==> src/rtl/ctrl_pipe.sv <==
// EX/MEM/WB control pipeline with a retired-instruction counter.
// Load-use stall detection is built only when CTRL_PIPE_HAZARD_EN is defined.
module ctrl_pipe (
  input  logic        clk,
  input  logic        rst_n,
  input  logic        id_valid,
  input  logic        id_reg_dst,
  input  logic        id_jump,
  input  logic        id_branch,
  input  logic        id_mem_read,
  input  logic        id_mem_to_reg,
  input  logic        id_mem_write,
  input  logic        id_alu_src,
  input  logic        id_reg_write,
  input  logic [1:0]  id_alu_op,
  input  logic [4:0]  id_rs,
  input  logic [4:0]  id_rt,
  input  logic [4:0]  id_rd,
  input  logic        flush,
  output logic        ex_valid,
  output logic        ex_alu_src,
  output logic        ex_reg_dst,
  output logic [1:0]  ex_alu_op,
  output logic [4:0]  ex_dst,
  output logic        mem_valid,
  output logic        mem_read,
  output logic        mem_write,
  output logic        mem_branch,
  output logic        mem_jump,
  output logic [4:0]  mem_dst,
  output logic        wb_valid,
  output logic        wb_reg_write,
  output logic        wb_mem_to_reg,
  output logic [4:0]  wb_dst,
  output logic        hazard_stall,
  output logic [15:0] retired
);

  logic ex_load;
  logic ex_mem_read;
  logic ex_mem_write;
  logic ex_branch;
  logic ex_jump;
  logic ex_reg_write;
  logic ex_mem_to_reg;
  logic mem_reg_write;
  logic mem_mem_to_reg;

  // Any squash condition turns the EX load into an all-zero bubble.
  assign ex_load = id_valid & ~flush & ~hazard_stall;

`ifdef CTRL_PIPE_HAZARD_EN
  // Register 0 is hardwired, so a load into it can never create a dependency.
  assign hazard_stall = ex_valid & ex_mem_read & (ex_dst != 5'd0) & id_valid &
                        ((ex_dst == id_rs) | (ex_dst == id_rt));
`else
  logic unused_id_rs;
  assign unused_id_rs = ^id_rs;
  assign hazard_stall = 1'b0;
`endif

  always_ff @(posedge clk or negedge rst_n) begin
    if (!rst_n) begin
      ex_valid      <= 1'b0;
      ex_alu_src    <= 1'b0;
      ex_reg_dst    <= 1'b0;
      ex_alu_op     <= 2'b00;
      ex_dst        <= 5'd0;
      ex_mem_read   <= 1'b0;
      ex_mem_write  <= 1'b0;
      ex_branch     <= 1'b0;
      ex_jump       <= 1'b0;
      ex_reg_write  <= 1'b0;
      ex_mem_to_reg <= 1'b0;
    end else begin
      ex_valid      <= ex_load;
      ex_alu_src    <= ex_load & id_alu_src;
      ex_reg_dst    <= ex_load & id_reg_dst;
      ex_alu_op     <= ex_load ? id_alu_op : 2'b00;
      ex_dst        <= ex_load ? (id_reg_dst ? id_rd : id_rt) : 5'd0;
      ex_mem_read   <= ex_load & id_mem_read;
      ex_mem_write  <= ex_load & id_mem_write;
      ex_branch     <= ex_load & id_branch;
      ex_jump       <= ex_load & id_jump;
      ex_reg_write  <= ex_load & id_reg_write;
      ex_mem_to_reg <= ex_load & id_mem_to_reg;
    end
  end

  // Downstream stages never hold; gating on valid keeps bubbles inert.
  always_ff @(posedge clk or negedge rst_n) begin
    if (!rst_n) begin
      mem_valid      <= 1'b0;
      mem_read       <= 1'b0;
      mem_write      <= 1'b0;
      mem_branch     <= 1'b0;
      mem_jump       <= 1'b0;
      mem_dst        <= 5'd0;
      mem_reg_write  <= 1'b0;
      mem_mem_to_reg <= 1'b0;
    end else begin
      mem_valid      <= ex_valid;
      mem_read       <= ex_valid & ex_mem_read;
      mem_write      <= ex_valid & ex_mem_write;
      mem_branch     <= ex_valid & ex_branch;
      mem_jump       <= ex_valid & ex_jump;
      mem_dst        <= ex_valid ? ex_dst : 5'd0;
      mem_reg_write  <= ex_valid & ex_reg_write;
      mem_mem_to_reg <= ex_valid & ex_mem_to_reg;
    end
  end

  always_ff @(posedge clk or negedge rst_n) begin
    if (!rst_n) begin
      wb_valid      <= 1'b0;
      wb_reg_write  <= 1'b0;
      wb_mem_to_reg <= 1'b0;
      wb_dst        <= 5'd0;
    end else begin
      wb_valid      <= mem_valid;
      wb_reg_write  <= mem_valid & mem_reg_write;
      wb_mem_to_reg <= mem_valid & mem_mem_to_reg;
      wb_dst        <= mem_valid ? mem_dst : 5'd0;
    end
  end

  always_ff @(posedge clk or negedge rst_n) begin
    if (!rst_n) begin
      retired <= 16'h0000;
    end else if (wb_valid) begin
      retired <= retired + 16'd1;
    end
  end

endmodule

==> config.mk <==
export PLATFORM = asap7
export DESIGN_NAME = ctrl_pipe
export DESIGN_NICKNAME = d
export VERILOG_FILES = /design/src/rtl/ctrl_pipe.sv
export SDC_FILE = /design/constraint.sdc
export NUM_CORES = 1
export LEC_CHECK = 0
export ABC_AREA = 1
export BUFFER_PORTS_ARGS = -buffer_cell BUFx2_ASAP7_75t_R
export CORE_MARGIN = 1
export CORE_UTILIZATION = 30
export CORNER = TC
export DETAILED_ROUTE_END_ITERATION = 6
export HOLD_SLACK_MARGIN = 6.0
export PLACE_DENSITY = 0.58
export SETUP_SLACK_MARGIN = 50.0
export SLEW_MARGIN = 20
export SYNTH_ARGS = -nofsm -noshare
export SYNTH_HDL_FRONTEND = slang
export SYNTH_SLANG_ARGS = --single-unit
==> constraint.sdc <==
# times in ps, capacitances in fF
create_clock -name clk -period 230 [get_ports clk]
set_clock_uncertainty 15 [all_clocks]
set_input_delay 23 -clock clk [delete_from_list [all_inputs] [get_ports clk]]
set_output_delay 23 -clock clk [all_outputs]
set_load 10 [all_outputs]
==> results.toml, run 1 <==
[run_status]
status = "finished, violations left"
violations = "setup timing"

[synthesis]
yosys.area.top_type = "DFFASRHQNx1"
synth_area_um2 = 32.4
synthTopCellsByArea = "DFFASRHQNx1 61%, NOR2x1 8.6%, INVx1 6.2%"
synth.top_cell.area_share_pct = 60.8
synthDistinctLibCells = 21
synthCells = 201
syn_avg_cell_area_um2 = 0.161
synthTopCellsByCount = "52 x DFFASRHQNx1, 46 x INVx1, 32 x NOR2x1, 11 x AND3x1, 11 x OA21x2"
ys_warn_count = 1
synthMostInstantiatedCell = "DFFASRHQNx1"
ys_ff_latch = 52
async_reset_ff_share_pct = 100
ys_seq_area_share_pct = 60.8
synth_top_flop_cell = "DFFASRHQNx1"

[setup_path]
critPathLaunchType = "flop"
r2r_start = "retired[4]"
cp_top_family = "flip-flops"
cp.buffers_inverters = 1
reg2reg_depth = 5
slowest_delay_ps = 70
slowest_stage = "DFFASRHQNx1"
cp.arrival_ps = 261
worstPathRequired_ps = 258
r2r_slack_ps = -4
crit_type = "flop to flop"
crit_fanout = 8
path_cells = "BUFx3 -> NOR3x1 -> NAND2x1 -> NOR2x2 -> XOR2x2"
end_kind = "flop"
r2r_end = "retired[8]"

[global_route]
first_global_vias = 2508
gr-total-overflow = 0
gr-usage-all-layers_pct = 5.30
grt_max_degree = 53
grt_first_pass_wirelength_um = 1030

[cts]
cts-htree-levels = 2
clock_latency_ps = 61
cts_tree = "done"
numCtsBuffers = 5
clk_pin_slew_ps = 52
numClockSinks = 52
cts_root_buf = "BUFx2"
ctsLongestPathBuffers = 2

[floorplan]
rows = 38
initial_core_util_pct = 30.6
die_area_um2 = 154
die_y_um = 12.4
pin_count = 74
core_area_um2 = 106
fp.dieW_um = 12.4

[pwr]
p_sw_share_pct = 40.9
peakVddDrop_mv = 9.28
p_int_uw = 375
power_frac_clock_pct = 21.4
pwr_density_cell_mw_per_mm2 = 11200
power.share.sequential_pct = 33.1
p_leak_uw = 0.0531
combPwrFrac_pct = 45.5
p_sw_uw = 259

[placement]
post-dp-hpwl_um = 421
gpl.final_weighted_congestion = 0.517
io_buffer_count = 67
numPlacedInstances = 402
place_area_um2 = 42.6

[cells_and_area]
top_register = "retired"
syn2layout_area_growth_pct = 74.7
stdcell_area_um2 = 56.6
antennaDiodeCount = 0
fin_cells = 527
nets = 479
final_util_pct = 53.5
drive_gt1_share_pct = 57.2
largest_reg_flops = 16

[sta]
fin_crit_sh_pct = 102
relSlewSlack_pct = 81.2
worstMarginPinSlew_ps = 60.0
holdWs_ps = 11.8
hold_viol_final = 0
clock.fmax_mhz = 4280
final.setup.worst_slack_ps = -3.88
setup_viol = 5
slew_violations = 0
period_needed_ps = 234
rsz0062_at_grt = "yes"

[worst_hold_path]
hold_path_class = "primary input to flop"
whs_endpoint = "ex_dst[3]"
hold_start = "id_rd[3]"
hold_path_depth = 5

[drt]
vias = 2455
routed_via_density = 4.66
drtIter0Drc = 23
wl_um = 627
post-route-drc-count = 0
dr.pass1.iters = 2
avgRoutedWirePerCell_um = 1.19
ant_nets = 0

[job]
maxCapViolations = 0
==> timing repair <==
item / in CTS / in global routing
pin swaps: 3 / 1
setup buffers: 33 / 7
endpoints found under the hold margin: 68 / 15
hold buffers: 69 / 6
endpoints found under the setup margin: 58 / 58
resized for setup: 147 / 0
==> power by group through the flow <==
stage | clock network [uW] | logic (uW) | registers, uW
after floorplan | 0 | 141 | 225
after global placement | 0 | 199 | 222
after detailed placement | 0 | 200 | 222
after CTS | 138 | 279 | 210
after global routing | 146 | 298 | 211
final | 136 | 289 | 210
==> worst max path at each step <==
stage | from | endpoint | cells past startpoint | slack [ps]
final | retired[4] | retired[8] | 5 | -4
after global routing | wb_valid | retired[10] | 6 | -12
after CTS | wb_valid | retired[11] | 6 | -3
after detailed placement | wb_valid | retired[12] | 5 | 3
after global placement | wb_valid | retired[12] | 5 | 7
after floorplan | wb_valid | retired[12] | 5 | -6
==> per-layer routing <==
| metal | global-route usage [%] | wire length (um) |
|---|---|---|
| M2 | 8.34 | 191 |
| M3 | 12.4 | 349 |
| M4 | 2.71 | 54 |
| M5 | 2.34 | 31 |
| M6 | 0 | 0 |
| M7 | 0 | 0 |
==> layout by cell type (no fill, tap or decap) <==
master and instances:
AND2x2 7, AND2x4 2, AND3x1 11, AND4x1 1
AO21x1 1, AOI21x1 8, BUFx10 1, BUFx12 1
BUFx12f 1, BUFx16f 1, BUFx2 103, BUFx3 51
BUFx4f 1, BUFx6f 43, DFFASRHQNx1 52, INVx1 31
INVx2 14, INVx3 2, INVx4 1, INVx5 1
INVx6 1, NAND2x1 1, NAND2x2 2, NAND3x1 3
NOR2x1 30, NOR2x2 8, NOR3x1 2, NOR3x2 1
OA21x2 11, TIEHIx1 52, TIELOx1 1, XOR2x2 6
==> tightest hold or removal path, cell delays in order <==
cell and delay, ps:
BUFx2 15, BUFx2 17, BUFx2 17, OA21x2 22
BUFx2 17
==> final cells by class <==
class / count / area [um^2]
Clock buffer: 6 / 0.569
Clock inverter: 2 / 0.219
Fill cell: 585 / 49.2
Inverter: 48 / 2.41
Multi-Input combinational cell: 94 / 10.3
Sequential cell: 52 / 19.7
Tap cell: 76 / 2.22
Tie cell: 53 / 2.32
Timing Repair Buffer: 196 / 18.8
==> metrics by stage <==
| step | total power [uW] | setup WS, ps | TNS [ps] |
|---|---|---|---|
| 2_1_floorplan | 366 | -5.93 | -27.8 |
| 3_3_place_gp | 421 | 6.72 | 0 |
| 3_5_place_dp | 422 | 3.11 | 0 |
| 4_1_cts | 628 | -3.46 | -17.0 |
| 5_1_grt | 655 | -12.0 | -96.0 |
| 6_report | 634 | -3.88 | -12.8 |
==> kinds of logic after synthesis <==
| kind of cell | count (synthesis) | synth area share [%] |
|---|---|---|
| and+or+nand+nor | 68 | 21.6 |
| buffers and inverters | 53 | 7.70 |
| DFF | 52 | 60.8 |
| AOI/OAI and AO/OA | 20 | 6.62 |
| xor gates and xnor gates | 6 | 2.97 |
| other | 2 | 0.270 |
Power figures use the tool's default switching activity.
==> run 2: changes to the inputs <==
BUFFER_PORTS_ARGS = -buffer_cell BUFx4_ASAP7_75t_R   (was -buffer_cell BUFx2_ASAP7_75t_R)
==> results.toml, run 2 (synthesis results as in run 1) <==
[pwr]
p_int_uw = 389
p_leak_uw = 0.0550
p_sw_share_pct = 40.7
combPwrFrac_pct = 48.0
p_sw_uw = 266
peakVddDrop_mv = 9.56
pwr_density_cell_mw_per_mm2 = 11500
power.share.sequential_pct = 32.7
power_frac_clock_pct = 19.3

[setup_path]
crit_fanout = 5
end_kind = "flop"
crit_type = "flop to flop"
r2r_slack_ps = -8
cp.arrival_ps = 267
r2r_start = "retired[1]"
r2r_end = "retired[15]"
worstPathRequired_ps = 259
critPathLaunchType = "flop"
reg2reg_depth = 8

[sta]
rsz0062_at_grt = "yes"
relSlewSlack_pct = 30.6
tns_ps = -50.6
fin_crit_sh_pct = 104
setup_viol = 11
period_needed_ps = 238
clock.fmax_mhz = 4200
final.setup.worst_slack_ps = -8.24
worstMarginPinSlew_ps = 222
hold_viol_final = 0
holdWs_ps = 11.1
slew_violations = 0

[cells_and_area]
largest_reg_flops = 16
syn2layout_area_growth_pct = 76.1
n_fill_cell = 555
final_cell_mix = "62 x BUFx2, 61 x BUFx3, 52 x DFFASRHQNx1, 52 x TIEHIx1, 46 x BUFx6f"
stdcell_area_um2 = 57.0
final_common_cell = "BUFx2"
drive_gt1_share_pct = 57.6
antennaDiodeCount = 0
top_register = "retired"
nets = 471

[cts]
cts-htree-levels = 2
cts_tree = "done"
cts_root_buf = "BUFx2"
ctsLongestPathBuffers = 2
numCtsBuffers = 5
numClockSinks = 52
clk_pin_slew_ps = 46
clock_latency_ps = 59

[placement]
gpl.final_weighted_congestion = 0.509
place_area_um2 = 44.4
post-dp-hpwl_um = 417
io_buffer_count = 67

[worst_hold_path]
whs_endpoint = "ex_valid"
hold_path_class = "primary input to flop"
hold_path_depth = 4
hold_start = "id_valid"

[drt]
drtIter0Drc = 12
wl_m4_um = 51
dr.pass1.iters = 4
wl_um = 605
routed_via_density = 4.66
post-route-drc-count = 0
wl_m2_um = 187
ant_nets = 0
avgRoutedWirePerCell_um = 1.17
top_layer = "M5"
wl_m3_um = 335
vias = 2416

[floorplan]
fp.dieW_um = 12.4
rows = 38
die_y_um = 12.4
pin_count = 74
initial_core_util_pct = 30.6
die_area_um2 = 154
core_area_um2 = 106

[global_route]
grt_first_pass_wirelength_um = 1050
first_global_vias = 2546
gr-total-overflow = 0
grt_max_degree = 53
gr-usage-all-layers_pct = 5.29

[job]
maxCapViolations = 0

[run_status]
violations = "setup timing"
status = "finished, violations left"
run 2: cell count changes in the layout (fill, tap and decap cells not counted), sizes merged:
cell,before,now
BUF,202,194
run 2: cell type report:
cell class              instances  area [um^2]  share of cell area [%]
clock buffers                   6        0.539                   0.946
well taps                      76         2.22                    3.89
tie cells                      53         2.32                    4.06
multi-input cells              94         10.8                    19.0
repair buffers                188         18.8                    33.0
inverters                      48         2.43                    4.27
flip-flops and latches         52         19.7                    34.6
clock inverters                 2        0.175                   0.307
run 2: power by group through the flow:
stage	combinational [uW]	clock [uW]	sequential [uW]
5_1_grt	325	138	216
2_1_floorplan	141	0	225
4_1_cts	293	130	214
3_5_place_dp	215	0	223
3_3_place_gp	215	0	222
6_report	314	127	214
run 2: worst max-delay path, stage by stage, from the launching register on:
cell,delay (ps)
DFFASRHQNx1,69
BUFx3,26
NOR3x2,16
NAND2x2,19
BUFx6f,22
NOR2x2,15
BUFx3,21
AOI21x1,10
NOR2x1,10
run 2: what timing repair did:
item,4_1_cts,5_1_grt
setup endpoints to repair,58,60
hold endpoints to repair,68,0
pin swaps,4,3
gates cloned,0,0
hold buffers,57,0
setup buffers,39,14
resized for setup,111,4
run 2: worst max path at each step:
stage | to | slack (ps) | cells after the start | start
6_report | retired[15] | -8 | 8 | retired[1]
5_1_grt | retired[14] | -19 | 7 | retired[1]
4_1_cts | wb_valid | -10 | 3 | wb_valid
3_5_place_dp | retired[12] | 3 | 5 | wb_valid
3_3_place_gp | retired[12] | 7 | 5 | wb_valid
2_1_floorplan | retired[12] | -6 | 5 | wb_valid
run 2: stage by stage:
stage                     worst slack, ps  utilization, %  power [uW]  instances
after floorplan                     -5.93               -         366        252
after global placement               6.60            42.0         437        401
after detailed placement             3.22            42.0         438        401
after CTS                           -10.2            52.5         637        505
after global routing                -19.4            53.9         678        519
final                               -8.24            53.9         655        519
run 2: per-layer routing:
metal	track usage [%]	vias up
M6	0	0
M1	-	1012
M3	12.4	92
M2	8.43	1272
M5	2.26	0
M7	0	-
M4	2.66	40
==> run 3: changes to the inputs <==
--- a/config.mk
+++ b/config.mk
@@ -13,5 +13,5 @@
 export DETAILED_ROUTE_END_ITERATION = 6
 export HOLD_SLACK_MARGIN = 6.0
-export PLACE_DENSITY = 0.58
+export PLACE_DENSITY = 0.56
 export SETUP_SLACK_MARGIN = 50.0
 export SLEW_MARGIN = 20
==> constraint.sdc (replaced) <==
# times in ps, capacitances in fF
create_clock -name clk -period 240 [get_ports clk]
set_clock_uncertainty 15 [all_clocks]
set_input_delay 48 -clock clk [delete_from_list [all_inputs] [get_ports clk]]
set_output_delay 48 -clock clk [all_outputs]
set_load 10 [all_outputs]
==> results.toml, run 3 (synthesis results as in run 1) <==
[sta]
fin_crit_sh_pct = 103
period_needed_ps = 248
rsz0062_at_grt = "yes"
final.setup.worst_slack_ps = -8.37
setup_viol = 7
tns_ps = -38.6
hold_viol_final = 0
clock.fmax_mhz = 4030
slew_violations = 0
worstMarginPinSlew_ps = 109
relSlewSlack_pct = 65.9

[drt]
dr.pass1.iters = 4
wl_um = 591
avgRoutedWirePerCell_um = 1.15
vias = 2381
post-route-drc-count = 0
routed_via_density = 4.64
drtIter0Drc = 18
ant_nets = 0

[setup_path]
cp_top_family = "flip-flops"
cp.arrival_ps = 185
slowest_stage = "DFFASRHQNx1"
worstPathRequired_ps = 177
crit_type = "flop to output pin"
cp.buffers_inverters = 3
slowest_delay_ps = 69
path_cells = "BUFx3 -> INVx4 -> BUFx12f"
crit_fanout = 2
end_kind = "output pin"
critPathLaunchType = "flop"

[run_status]
status = "finished, violations left"
violations = "setup timing"

[pwr]
power_uw = 637
combPwrFrac_pct = 49.7
peakVddDrop_mv = 6.99
power.share.sequential_pct = 31.4
p_sw_share_pct = 40.3
power_frac_clock_pct = 18.9
p_leak_uw = 0.0553
p_int_uw = 380
pwr_density_cell_mw_per_mm2 = 11200
p_sw_uw = 257

[floorplan]
pin_count = 74
die_y_um = 12.4
initial_core_util_pct = 30.6
fp.dieW_um = 12.4
die_area_um2 = 154
rows = 38
core_area_um2 = 106

[cts]
ctsLongestPathBuffers = 2
cts-htree-levels = 2
clock_latency_ps = 59
cts_root_buf = "BUFx2"
numClockSinks = 52
clk_pin_slew_ps = 48
cts_tree = "done"
numCtsBuffers = 5

[global_route]
grt_max_degree = 49
first_global_vias = 2407
gr-total-overflow = 0
gr-usage-all-layers_pct = 5.10
grt_first_pass_wirelength_um = 1010

[worst_hold_path]
hold_path_class = "primary input to flop"

[cells_and_area]
final_cell_mix = "63 x BUFx3, 53 x BUFx2, 52 x DFFASRHQNx1, 52 x TIEHIx1, 47 x BUFx6f"
top_register = "retired"
stdcell_area_um2 = 57.0
final_common_cell = "BUFx3"
antennaDiodeCount = 0
final_util_pct = 53.9
nets = 465
largest_reg_flops = 16
syn2layout_area_growth_pct = 75.9
drive_gt1_share_pct = 57.9

[placement]
pre_cts_ws_ps = 15.2
gpl.final_weighted_congestion = 0.493
io_buffer_count = 67
place_area_um2 = 44.3
post-dp-hpwl_um = 408

[job]
maxCapViolations = 0
run 3: changes by cell type in the layout (fill, tap and decap cells not counted), sizes merged:
cell,before,now
BUF,194,188
run 3: worst paths after layout:
check | start | to | slack, ps | depth (start not counted)
worst max-delay path | retired[8] | retired[8] | -8 | 3
worst min-delay path | id_rd[2] | ex_dst[2] | 13 | 3
worst max register to register | retired[2] | retired[9] | 0.9 | 6
worst min register to register | mem_mem_to_reg | wb_mem_to_reg | 32 | 1
max in group asynchronous | rst_n | retired[4] | 119 | 4
min in group asynchronous | rst_n | ex_alu_op[1] | 19 | 3
run 3: through the flow:
step	std cells	hold slack, ps
after floorplan	252	11.8
after global placement	400	38.8
after detailed placement	400	38.9
after CTS	494	6.47
after global routing	513	6.12
final	513	13.4
run 3: tightest hold or removal path, cell delays in order:
cell	delay, ps
BUFx2	15
BUFx4	24
OA21x2	23
run 3: routing by layer:
metal / wire [um] / vias to the layer above / track usage, %
M1: - / 1000 / -
M2: 180 / 1239 / 8.67
M3: 327 / 105 / 11.6
M4: 53 / 37 / 2.39
M5: 30 / 0 / 2.26
M6: 0 / 0 / 0
M7: 0 / - / 0
run 3: power groups by stage:
stage	clock, uW	sequential, uW	combinational, uW
CTS	124	200	310
floorplan	0	216	136
finish	120	200	317
global route	132	202	327
detailed placement	0	213	207
global placement	0	213	206
run 3: cell type report:
cell class	instances	area, um^2
sequential	52	19.7
inverter	48	2.43
multi-input combinational	94	11.1
tap	76	2.22
clock inverter	2	0.175
timing repair buffer	182	18.5
tie	53	2.32
clock buffer	6	0.539
fill	546	48.8
run 3: repair_timing:
action / CTS / global route
hold buffers: 38 / 10
gates resized for setup: 121 / 0
pin swaps: 15 / 9
setup buffers: 48 / 9
setup endpoints to repair: 57 / 59
gates cloned: 0 / 0
hold endpoints to repair: 68 / 6
